===== config.mk =====
export PLATFORM = ihp-sg13g2
export DESIGN_NAME = roll_decimator
export DESIGN_NICKNAME = d
export VERILOG_FILES = /design/src/rtl/roll_decimator.sv
export SDC_FILE = /design/constraint.sdc
export NUM_CORES = 1
export LEC_CHECK = 0
export ABC_AREA = 1
export BUFFER_PORTS_ARGS = -buffer_cell sg13g2_buf_2
export CORE_MARGIN = 20
export CORE_UTILIZATION = 50
export DETAILED_ROUTE_END_ITERATION = 6
export PLACE_DENSITY = 0.66
export SLEW_MARGIN = 20
export SYNTH_ARGS = -nofsm -noshare
export SYNTH_HDL_FRONTEND = slang
export SYNTH_SLANG_ARGS = --single-unit

===== constraint.sdc =====
create_clock -name clk -period 3.28 [get_ports clk]
set_input_delay 0.656 -clock clk [delete_from_list [all_inputs] [get_ports clk]]
set_output_delay 0.656 -clock clk [all_outputs]
set_load 0.02 [all_outputs]

===== src/rtl/roll_decimator.sv =====
// Windowed sample reducer: average, max, min or decimate over 2^k accepted
// samples, with k derived from the requested prescaler and latched per window.
module roll_decimator #(
  parameter int IN_W      = 12,
  parameter int OUT_W     = 12,
  parameter int MAX_SHIFT = 15
) (
  input  logic             clk,
  input  logic             reset,
  input  logic [IN_W-1:0]  sample_in,
  input  logic             sample_valid,
  input  logic [15:0]      prescaler,
  input  logic [1:0]       mode,
  input  logic             clear,
  output logic [OUT_W-1:0] val_out,
  output logic             val_valid,
  output logic [3:0]       shift_cur
);

  localparam int ACC_W = IN_W + MAX_SHIFT;
  localparam int CNT_W = MAX_SHIFT + 1;

  typedef enum logic {
    EMPTY = 1'b0,
    FILL  = 1'b1
  } state_t;

  state_t             state_q, state_d;
  logic [CNT_W-1:0]   cnt_q, cnt_d;
  logic [ACC_W-1:0]   acc_q, acc_d;
  logic [3:0]         k_q, k_d;
  logic [1:0]         mode_q, mode_d;
  logic [OUT_W-1:0]   val_out_q, val_out_d;
  logic               val_valid_q, val_valid_d;

  logic [3:0]         k_live;
  logic [3:0]         k_eff;
  logic [1:0]         mode_eff;
  logic               first;
  logic [ACC_W-1:0]   acc_next;
  logic [CNT_W-1:0]   cnt_next;
  logic [CNT_W-1:0]   win_len;
  logic               done;
  logic [IN_W-1:0]    red;
  logic [IN_W-1:0]    held;

  // Smallest k with 2^k >= p, clamped to MAX_SHIFT; p of 0 or 1 yields 0.
  function automatic logic [3:0] k_of(input logic [15:0] p);
    logic [3:0] k;
    k = 4'(MAX_SHIFT);
    for (int i = MAX_SHIFT - 1; i >= 0; i--) begin
      if ({1'b0, p} <= (17'd1 << i)) begin
        k = 4'(i);
      end else begin
        k = k;
      end
    end
    return k;
  endfunction

  // Next-state, reduction datapath and output computation.
  always_comb begin
    state_d     = state_q;
    cnt_d       = cnt_q;
    acc_d       = acc_q;
    k_d         = k_q;
    mode_d      = mode_q;
    val_out_d   = val_out_q;
    val_valid_d = 1'b0;

    k_live   = k_of(prescaler);
    first    = (state_q == EMPTY);
    k_eff    = first ? k_live : k_q;
    mode_eff = first ? mode : mode_q;
    held     = acc_q[IN_W-1:0];

    // The first sample of a window is loaded directly, never combined.
    if (first) begin
      acc_next = ACC_W'(sample_in);
    end else begin
      case (mode_eff)
        2'd0:    acc_next = acc_q + ACC_W'(sample_in);
        2'd1:    acc_next = (sample_in > held) ? ACC_W'(sample_in) : acc_q;
        2'd2:    acc_next = (sample_in < held) ? ACC_W'(sample_in) : acc_q;
        2'd3:    acc_next = ACC_W'(sample_in);
        default: acc_next = acc_q;
      endcase
    end

    cnt_next = first ? CNT_W'(1) : (cnt_q + CNT_W'(1));
    win_len  = CNT_W'(1) << k_eff;
    done     = (cnt_next == win_len);

    if (mode_eff == 2'd0) begin
      red = IN_W'(acc_next >> k_eff);
    end else begin
      red = acc_next[IN_W-1:0];
    end

    if (clear) begin
      state_d = EMPTY;
      cnt_d   = '0;
      acc_d   = '0;
    end else if (sample_valid) begin
      k_d    = k_eff;
      mode_d = mode_eff;
      if (done) begin
        state_d     = EMPTY;
        cnt_d       = '0;
        acc_d       = '0;
        val_out_d   = red[IN_W-1 -: OUT_W];
        val_valid_d = 1'b1;
      end else begin
        state_d = FILL;
        cnt_d   = cnt_next;
        acc_d   = acc_next;
      end
    end else begin
      state_d = state_q;
    end
  end

  // State and output registers with asynchronous reset.
  always_ff @(posedge clk or posedge reset) begin
    if (reset) begin
      state_q     <= EMPTY;
      cnt_q       <= '0;
      acc_q       <= '0;
      k_q         <= 4'd0;
      mode_q      <= 2'd0;
      val_out_q   <= '0;
      val_valid_q <= 1'b0;
    end else begin
      state_q     <= state_d;
      cnt_q       <= cnt_d;
      acc_q       <= acc_d;
      k_q         <= k_d;
      mode_q      <= mode_d;
      val_out_q   <= val_out_d;
      val_valid_q <= val_valid_d;
    end
  end

  assign val_out   = val_out_q;
  assign val_valid = val_valid_q;
  assign shift_cur = (state_q == FILL) ? k_q : k_live;

endmodule


# --- Word level (Yosys, flattened, before mapping) ---
# Index checks and enable logic that the tools add are counted.
totals:
  ff_bits: 63
  in_bits: 34
  output_inout_bits: 17
  elab_cells: 72
classes:
  add_sub_neg: 2
  n_lt_le_gt_ge: 17
  n_eq_ne: 4
  shift: 2
  n_mux: 35
  bitwise: 1
  reduce_logical: 4
ops:
  columns: ["cell", "count"]
  rows:
  - ["$mux W27", 6]
  - ["$pmux W27 S4", 1]
  - ["$mux W16", 4]
  - ["$mux W4", 14]
  - ["$add A27 B12 Y27", 1]
  - ["$shr A27 B4 Y12", 1]
  - ["$add A16 B1 Y16 const B", 1]
  - ["$eq A16 B16 Y1", 1]
  - ["$le A16 B1 Y1 const B", 1]
  - ["$le A16 B10 Y1 const B", 1]
  - ["$le A16 B11 Y1 const B", 1]
  - ["$le A16 B12 Y1 const B", 1]
  - ["$le A16 B13 Y1 const B", 1]
  - ["$le A16 B14 Y1 const B", 1]
  - ["$le A16 B15 Y1 const B", 1]
  - ["$le A16 B2 Y1 const B", 1]
  - ["$le A16 B3 Y1 const B", 1]
  - ["$le A16 B4 Y1 const B", 1]
  - ["$le A16 B5 Y1 const B", 1]
  - ["$le A16 B6 Y1 const B", 1]
  - ["$le A16 B7 Y1 const B", 1]
  - ["$le A16 B8 Y1 const B", 1]
  - ["$le A16 B9 Y1 const B", 1]
  - ["$shl A1 B4 Y16 const A", 1]
  - ["12 further kinds", 20]

# --- Logic depth before layout (Yosys ltp) ---
# Gate-level depths: netlist of the first run.
logic_depth:
  ltp_word: 22
  ltp_mapped: 32

# --- Worst setup path after synthesis of the first run ---
# No wires, ideal clock.
synth_path:
  path_kind: "input to register"
  start: "input prescaler[1]"
  end: "register val_out_q[5], in the netlist val_out[5]"
  setup_ns: 0.123
  arrival_ns: 2.584
  t_required_ns: 3.157
  path_slack_ns: 0.573
  stages: 29
  n_path_buf: 2
  path_cell_list: "inv_2 > nand3_1 > inv_1 > nand2_1 > nor2_2 > a21o_1 > nand3_1 > o21ai_1 > nand2_1 > nand2_1 > nand3_1 > nand3_1 > nand2_1 > nand2_2 > nand2_2 > nand2_2 > nand2_2 > inv_8 > nand2_2 > nor3_1 > xor2_1 > nor2_1 > nand2_1 > nor2_1 > nand3_1 > buf_8 > buf_16 > nor2b_2 > a21oi_2"
synth_between:
  elab_chain_cells: 20
  elab_cells_between_ends: 36
  cone_classes: "order compare: 15; eq/ne: 1; shift: 2; mux: 17; reduce/logical: 1"
synth_rtl:
  columns: ["element", "line_no", "source"]
  rows:
  - ["from (decl)", "12", "input logic [15:0] prescaler,"]
  - ["$le A16 B15 Y1", "52", "if ({1'b0, p} <= (17'd1 << i)) begin"]
  - ["$mux W1", "52", null]
  - ["$mux W2", "52", null]
  - ["$mux W4 (12 in series)", "52", null]
  - ["$mux W4 *", "52", null]
  - ["$mux W4 *", "73", "k_eff = first ? k_live : k_q;"]
  - ["$shl A1 B4 Y16", "91", "win_len = CNT_W'(1) << k_eff;"]
  - ["$eq A16 B16 Y1", "92", "done = (cnt_next == win_len);"]
  - ["$reduce_and A3 Y1 (no source line)", null, null]
  - ["to (signal assigned)", "139", "val_out_q <= val_out_d;"]
  - ["to (decl)", "33", "logic [OUT_W-1:0] val_out_q, val_out_d;"]
# Mark *: on every way between the ends. The rest lies on a longest branch, timed or not.
# A chain may end at the register's enable or synchronous reset.

# --- Final worst setup path of the first run ---
layout_path:
  start: "input prescaler[2]"
  end: "output shift_cur[0]"
layout_between:
  elab_chain_cells: 17
  elab_cells_between_ends: 31
  cone_classes: "order compare: 15; mux: 16"
layout_rtl:
  columns: ["element", "line_no", "source"]
  rows:
  - ["$le A16 B15 Y1", "52", null]
  - ["$mux W1", "52", null]
  - ["$mux W2", "52", null]
  - ["$mux W4 (12 in series)", "52", null]
  - ["$mux W4 *", "52", null]
  - ["$mux W4 *", "146", "assign shift_cur = (state_q == FILL) ? k_q : k_live;"]
  - ["to (decl)", "17", "output logic [3:0] shift_cur"]
# Marks and branches as above.

==> out/qor.yml, run 1 <==
run_status: "finished, violations left"
violated_checks: "max-fanout violations"
setup.worst_path.start: "prescaler[2]"
final.fill_count: 1386
design_power_total_uw: 2809
fin_skew_ns: 0.006137
worst-path-buf-inv: 6
routed-via-count: 6767
worst_reg2reg_path_endpoint: "val_out[6]"
initial_core_util_pct: 51.98
layout.cells.most_common_list: "203 x nand2_1, 107 x inv_1, 102 x nor2_1, 102 x nand3_1, 94 x o21ai_1"
post_synth_num_cell_types: 35
gpl.final_weighted_congestion: 0.4852
cpMaxStageDelayCell: "nand2_2"
endpoint: "shift_cur[0]"
pin_count: 51
grt_pass1_wl_um: 40770
tapCellCount: 0
critPathRequiredTime_ns: 2.62
design_area_um2: 12730
metal2Wirelength_um: 13340
sequence_of_cells_on_the_critical_path: "buf_2 > inv_1 > nand3_1 > inv_1 > nand2_1 > nor2_2 > a21o_1 > nand3_1 > o21ai_1 > nand2_1 > nand2_1 > nand3_1 > nand3_1 > nand2_1 > nand2_2 > nand2_2 > nand2_2 > nand2_2 > buf_1 > buf_1 > buf_2"
crit_path_max_fanout: 8
gr-usage-all-layers_pct: 9.363
synth.cell_area_um2: 11700
cts_num_sinks: 63
final_period_minus_worst_setup_slack_ns: 3.053
metal4_wirelength_um: 1059
r2r-start: "acc_q[0]"
path_delay_family: "simple AND/OR/NAND/NOR gates"
rsz0062_at_grt: "false"
place_hpwl_um: 20690
cts_resized: 0
multiInputGateArea_um2: 7062
cts_max_path_buffers: 2
largest_net_degree_at_the_start_of_global_routing: 17
timing_worst_slew_pin_value_ns: 0.4479
drt-total-wl_um: 25580
timing.setup.critical_path_class: "input port to primary output"
max-vdd-ir-drop_v: 0.01282
final_common_cell: "nand2_1"
crit_arrival_ns: 2.40
slack_of_the_worst_reg_to_reg_path_ns: 0.68
dieHeight_um: 192.9
critical_path.endpoint_type: "primary output"
drt.antenna.violating_nets: 0
metal3_length_um: 11130
timing.fmax_mhz: 327.6
die_span_in_x_um: 192.9
worst-r2r-cell-count: 27
final-seq-area_um2: 3086
post_cts_hold_buffer_count: 0
worst-path-stages: 21
yosys_register_bits: 63
holdWs_ns: 0.2913
final_hold_viol_count: 0
worst_path_largest_cell_delay_ns: 0.18
first_global_vias: 6742
leakagePower_uw: 0.6577
cts_made_buffers: 17
globalRouteOverflowTotal: 0
grt_antenna_before_repair: 0
syn_area_per_cell_um2: 11.52
worst_setup_path_start_kind: "input port"
nNetsFinal: 1148
setup_total_negative_slack_ns: 0
max_fanout_violation_count: 1
setup_viol: 0
rows: 39
final-max-slew-violation-count: 0
drtPass1Iterations: 5
antenna_cells_inserted: 0
avgRoutedWirePerCell_um: 22.98
detail_route.vias_per_cell: 6.080
post-cts-setup-buffers: 0
dp_area_um2: 11980
clock_latency_ns: 0.30
hold_path.class: "flip-flop to flip-flop"
timing.max_cap.violations: 0
maxSlewHeadroom_pct: 82.14
io_buffer_count: 50
timing.final.crit_share_pct: 93.07
clkSlewWorstSetupHoldPaths_ns: 0.03
yosys_warnings: 1
synth.net_count: 1049
h-tree-depth: 4
first_iter_violations: 392
synth-seq-area-share_pct: 26.39
cts_root_buffer: "buf_8"
drc_markers: 0
syn-instance-count: 1015
pwr_density_cell_nw_per_um2: 220.6
core-area_um2: 22500
clock_tree_from_tritoncts: "built"
drive_above_1_share_pct: 16.44
area_delta_synth_final_pct: 8.858
floorplan.die_area_um2: 37230
worst register-to-register path, delay by kind of cell (launching register included):
family,cells,stage delay [ns]
simple gates,24,1.93
flops,1,0.24
compound gates,2,0.21
buf+inv,1,0.13
registers in the layout (all words and copies together) (netlist names):
register,count
cnt_q,16
val_out,12
acc_q,27
k_q,4
state_q,1
mode_q,2
val_valid,1
worst min-delay path by stage:
stage	startpoint	to	slack, ns	cells past startpoint
after CTS	acc_q[23]	acc_q[23]	0.29	2
after floorplan	acc_q[15]	acc_q[15]	0.27	2
final	val_out[4]	val_out[4]	0.29	2
after global routing	val_out[4]	val_out[4]	0.31	2
after global placement	acc_q[25]	acc_q[25]	0.28	2
after detailed placement	acc_q[25]	acc_q[25]	0.29	2
layout make-up:
cell class,instances,area share [%]
Clock buffer,17,5.886
Clock inverter,1,0.04275
Inverter,120,5.643
Multi-Input combinational cell,779,55.47
Sequential cell,63,24.24
Timing Repair Buffer,133,8.722
power breakdown:
group          switching (uW)  total (uW)  internal, uW
Clock                     285        1010           730
Combinational             398         615           217
Sequential               35.6        1180          1140
Total                     719        2810          2090
metrics by stage:
stage | setup slack [ns] | utilization (%) | instances
floorplan | 0.5731 | - | 1015
global placement | 0.1547 | 53.23 | 1095
detailed placement | 0.06780 | 53.23 | 1095
CTS | 0.2302 | 56.58 | 1113
global route | 0.06217 | 56.58 | 1113
finish | 0.2273 | 56.58 | 1113
kinds of logic (layout without fill, tap and decap cells):
family | count (synthesis) | count (layout) | share of synthesized area, %
mux | 4 | 4 | 0.6206
xor+xnor | 27 | 27 | 3.351
compound gates | 188 | 188 | 15.57
buf+inv | 173 | 271 | 13.23
flops | 63 | 63 | 26.39
simple gates | 560 | 560 | 40.83
synth_stat cells, drive strengths merged:
cell / n / area (um^2)
nand2: 256 / 2050
inv: 120 / 718.5
nor2: 119 / 925.3
nand3: 102 / 925.3
o21ai: 94 / 852.8
a21oi: 70 / 689.5
dfrbpq: 63 / 3086
buf: 53 / 829.2
nor3: 34 / 359.3
a22oi: 16 / 173.6
nand2b: 16 / 161.5
xnor2: 16 / 232.2
nand4: 15 / 163.3
xor2: 11 / 159.7
nor2b: 7 / 70.76
a21o: 6 / 76.20
nor4: 5 / 54.43
mux2: 4 / 72.58
a221oi: 2 / 29.03
and2: 2 / 18.14
nand3b: 2 / 25.40
or2: 2 / 21.77
layer usage:
layer	track usage (%)	vias up	part of all wire (%)
Metal1	-	3541	-
Metal2	23.59	3038	52
Metal3	14.59	181	44
Metal4	0.3023	7	4.1
Metal5	0	-	0.19
(Power assumes the default switching activity.)
==> run 2, diff against run 1 <==
--- a/config.mk
+++ b/config.mk
@@ -9,6 +9,7 @@
 export BUFFER_PORTS_ARGS = -buffer_cell sg13g2_buf_2
 export CORE_MARGIN = 20
 export CORE_UTILIZATION = 50
+export CTS_BUF_LIST = sg13g2_buf_4
 export DETAILED_ROUTE_END_ITERATION = 6
 export PLACE_DENSITY = 0.66
 export SLEW_MARGIN = 20
==> run 2 against run 1 <==
- final cell count did not move
- combinational power barely moved
- the run still ends with max-fanout violations unresolved
- critical path type unchanged
- sequential power barely moved
- sequential cell count did not move
- global-route usage fell by 0.12 points
- wire length fell by 0.70%
==> out/qor.yml, run 2 (synthesis results as in run 1) <==
antenna_cells_inserted: 0  # unchanged
fin_skew_ns: 0.007817  # +0.001680 ns
swShare_pct: 28.66  # +3.1 points
timing_worst_slew_pin_value_ns: 0.4388  # -0.009013 ns
leakagePower_uw: 0.6695  # +1.8%
max_fanout_violation_count: 1  # unchanged
holdPathEnd: "val_out[4]"
drc_markers: 0  # unchanged
layout.cells.non_filler: 1113  # unchanged
place_inst: 1095  # unchanged
timing.max_cap.violations: 0  # unchanged
tapCellCount: 0  # unchanged
timing.setup.critical_path_class: "input port to primary output"
power_frac_comb_pct: 28.5  # +6.6 points
crit_path_max_fanout: 8  # unchanged
internal_power_uw: 1545  # -26%
final-max-slew-violation-count: 0  # unchanged
drtPass1Iterations: 4  # -1
rsz0062_at_grt: "false"
largest_net_degree_at_the_start_of_global_routing: 17  # unchanged
cts_made_buffers: 17  # unchanged
nNetsFinal: 1148  # unchanged
power_switching_uw: 620.9  # -14%
timing.final.crit_share_pct: 93.08  # about the same
h-tree-depth: 4  # unchanged
first_iter_violations: 370  # -5.6%
final_period_minus_worst_setup_slack_ns: 3.053  # +0.0003400 ns
rows: 39  # unchanged
initial_core_util_pct: 51.98  # unchanged
gpl.final_weighted_congestion: 0.4852  # unchanged
io_buffer_count: 50  # unchanged
drt.antenna.violating_nets: 0  # unchanged
grt_pass1_wl_um: 40380  # -0.95%
number_of_instances_on_the_worst_hold_path: 2  # unchanged
clock_latency_ns: 0.29  # about the same
worst_reg2reg_path_endpoint: "val_out[7]"
crit_arrival_ns: 2.40  # about the same
detail_route.vias_per_cell: 6.073  # -0.12%
slack_of_the_worst_reg_to_reg_path_ns: 0.66  # -0.02 ns
run_status: "finished, violations left"
largest_reg_flops: 27  # unchanged
dieHeight_um: 192.9  # unchanged
die_span_in_x_um: 192.9  # unchanged
worst_setup_path_start_kind: "input port"
area_delta_synth_final_pct: 4.561
globalRouteOverflowTotal: 0  # unchanged
dp_area_um2: 11980  # unchanged
gr-usage-all-layers_pct: 9.241  # -0.12 points
avgRoutedWirePerCell_um: 22.82  # -0.70%
r2r-start: "acc_q[0]"
clock_tree_from_tritoncts: "built"
dp_worst_setup_slack_ns: 0.06780  # unchanged
clock_power_share_pct: 17.3  # -19 points
holdWs_ns: 0.2947  # +0.003342 ns
setup_viol: 0  # unchanged
post_cts_hold_buffer_count: 0  # unchanged
cts_max_path_buffers: 2  # unchanged
cts_num_sinks: 63  # unchanged
floorplan.die_area_um2: 37230  # unchanged
pwr_density_cell_nw_per_um2: 177.2  # -20%
violated_checks: "max-fanout violations"
timing.fmax_mhz: 327.5  # about the same
first_global_vias: 6714  # -0.42%
pin_count: 51  # unchanged
drive_above_1_share_pct: 16.44  # unchanged
routed-via-count: 6759  # -0.12%
worst-r2r-cell-count: 28  # +3.7%
layout.cells.most_common_list: "203 x nand2_1, 107 x inv_1, 102 x nor2_1, 102 x nand3_1, 94 x o21ai_1"
place_hpwl_um: 20690  # unchanged
critPathRequiredTime_ns: 2.62  # about the same
grt_antenna_before_repair: 0  # unchanged
cts_resized: 0  # unchanged
hold_path.class: "flip-flop to flip-flop"
post-cts-setup-buffers: 0  # unchanged
final_hold_viol_count: 0  # unchanged
core-area_um2: 22500  # unchanged
critical_path.endpoint_type: "primary output"
setup_total_negative_slack_ns: 0  # unchanged
registers.top_by_ff_count: "acc_q"
final_common_cell: "nand2_1"
design_area_um2: 12230  # -3.9%
maxSlewHeadroom_pct: 82.50  # +0.36 points
cts_root_buffer: "buf_4"
drt-total-wl_um: 25400  # -0.70%
timing.final.ws_setup_ns: 0.2270  # -0.0003400 ns
power.share.sequential_pct: 54.2  # +12 points
max-vdd-ir-drop_v: 0.002703  # -79%
clkSlewWorstSetupHoldPaths_ns: 0.04  # about the same
hold_start: "val_out[4]"
## run 2: changes by cell type in the layout (fill, tap and decap cells not counted)
cell and change:
buf_16 -16, buf_8 -1, buf_4 +17
## run 2: how the worst max path moves through the flow
stage               cells past startpoint    startpoint      endpoint
global route                           21  prescaler[0]  shift_cur[0]
finish                                 21  prescaler[2]  shift_cur[0]
CTS                                    21  prescaler[2]  shift_cur[0]
global placement                       29  prescaler[2]      acc_q[1]
detailed placement                     30  prescaler[2]     cnt_q[12]
floorplan                              29  prescaler[1]    val_out[5]
## run 2: area by class of cell
cell class / count / area [um^2]
sequential: 63 / 3086
timing repair buffer: 133 / 1110
inverter: 120 / 718.5
fill: 1438 / 10270
clock inverter: 1 / 5.443
clock buffer: 17 / 246.8
multi-input combinational: 779 / 7062
## run 2: worst max-delay path, stage by stage
cell and delay (ns):
buf_2 0.08, inv_1 0.05, nand3_1 0.12, inv_1 0.07, nand2_1 0.09, nor2_2 0.09, a21o_1 0.12, nand3_1 0.07
o21ai_1 0.05, nand2_1 0.06, nand2_1 0.04, nand3_1 0.07, nand3_1 0.05, nand2_1 0.06, nand2_2 0.04, nand2_2 0.05
nand2_2 0.04, nand2_2 0.18, buf_1 0.17, buf_1 0.13, buf_2 0.12
## run 2: routing by layer
metal,vias to the layer above,GRT usage (%),share of wire [%],wire (um)
Metal4,6,0.1209,3.9,986
Metal5,-,0,0.063,16
Metal1,3539,-,-,-
Metal2,3036,23.35,52,13320
Metal3,178,14.49,44,11080
## run 2: stage by stage
step / total power [uW] / utilization [%]
6_report: 2166 / 54.35
5_1_grt: 2283 / 54.35
4_1_cts: 2178 / 54.35
3_5_place_dp: 1800 / 53.23
3_3_place_gp: 1799 / 53.23
2_1_floorplan: 1640 / -
## run 2: power groups by stage
stage | clock network, uW | logic (uW) | registers [uW]
floorplan | 0 | 429 | 1210
global placement | 0 | 610 | 1190
detailed placement | 0 | 611 | 1190
CTS | 386 | 616 | 1180
global route | 418 | 682 | 1180
finish | 375 | 617 | 1180
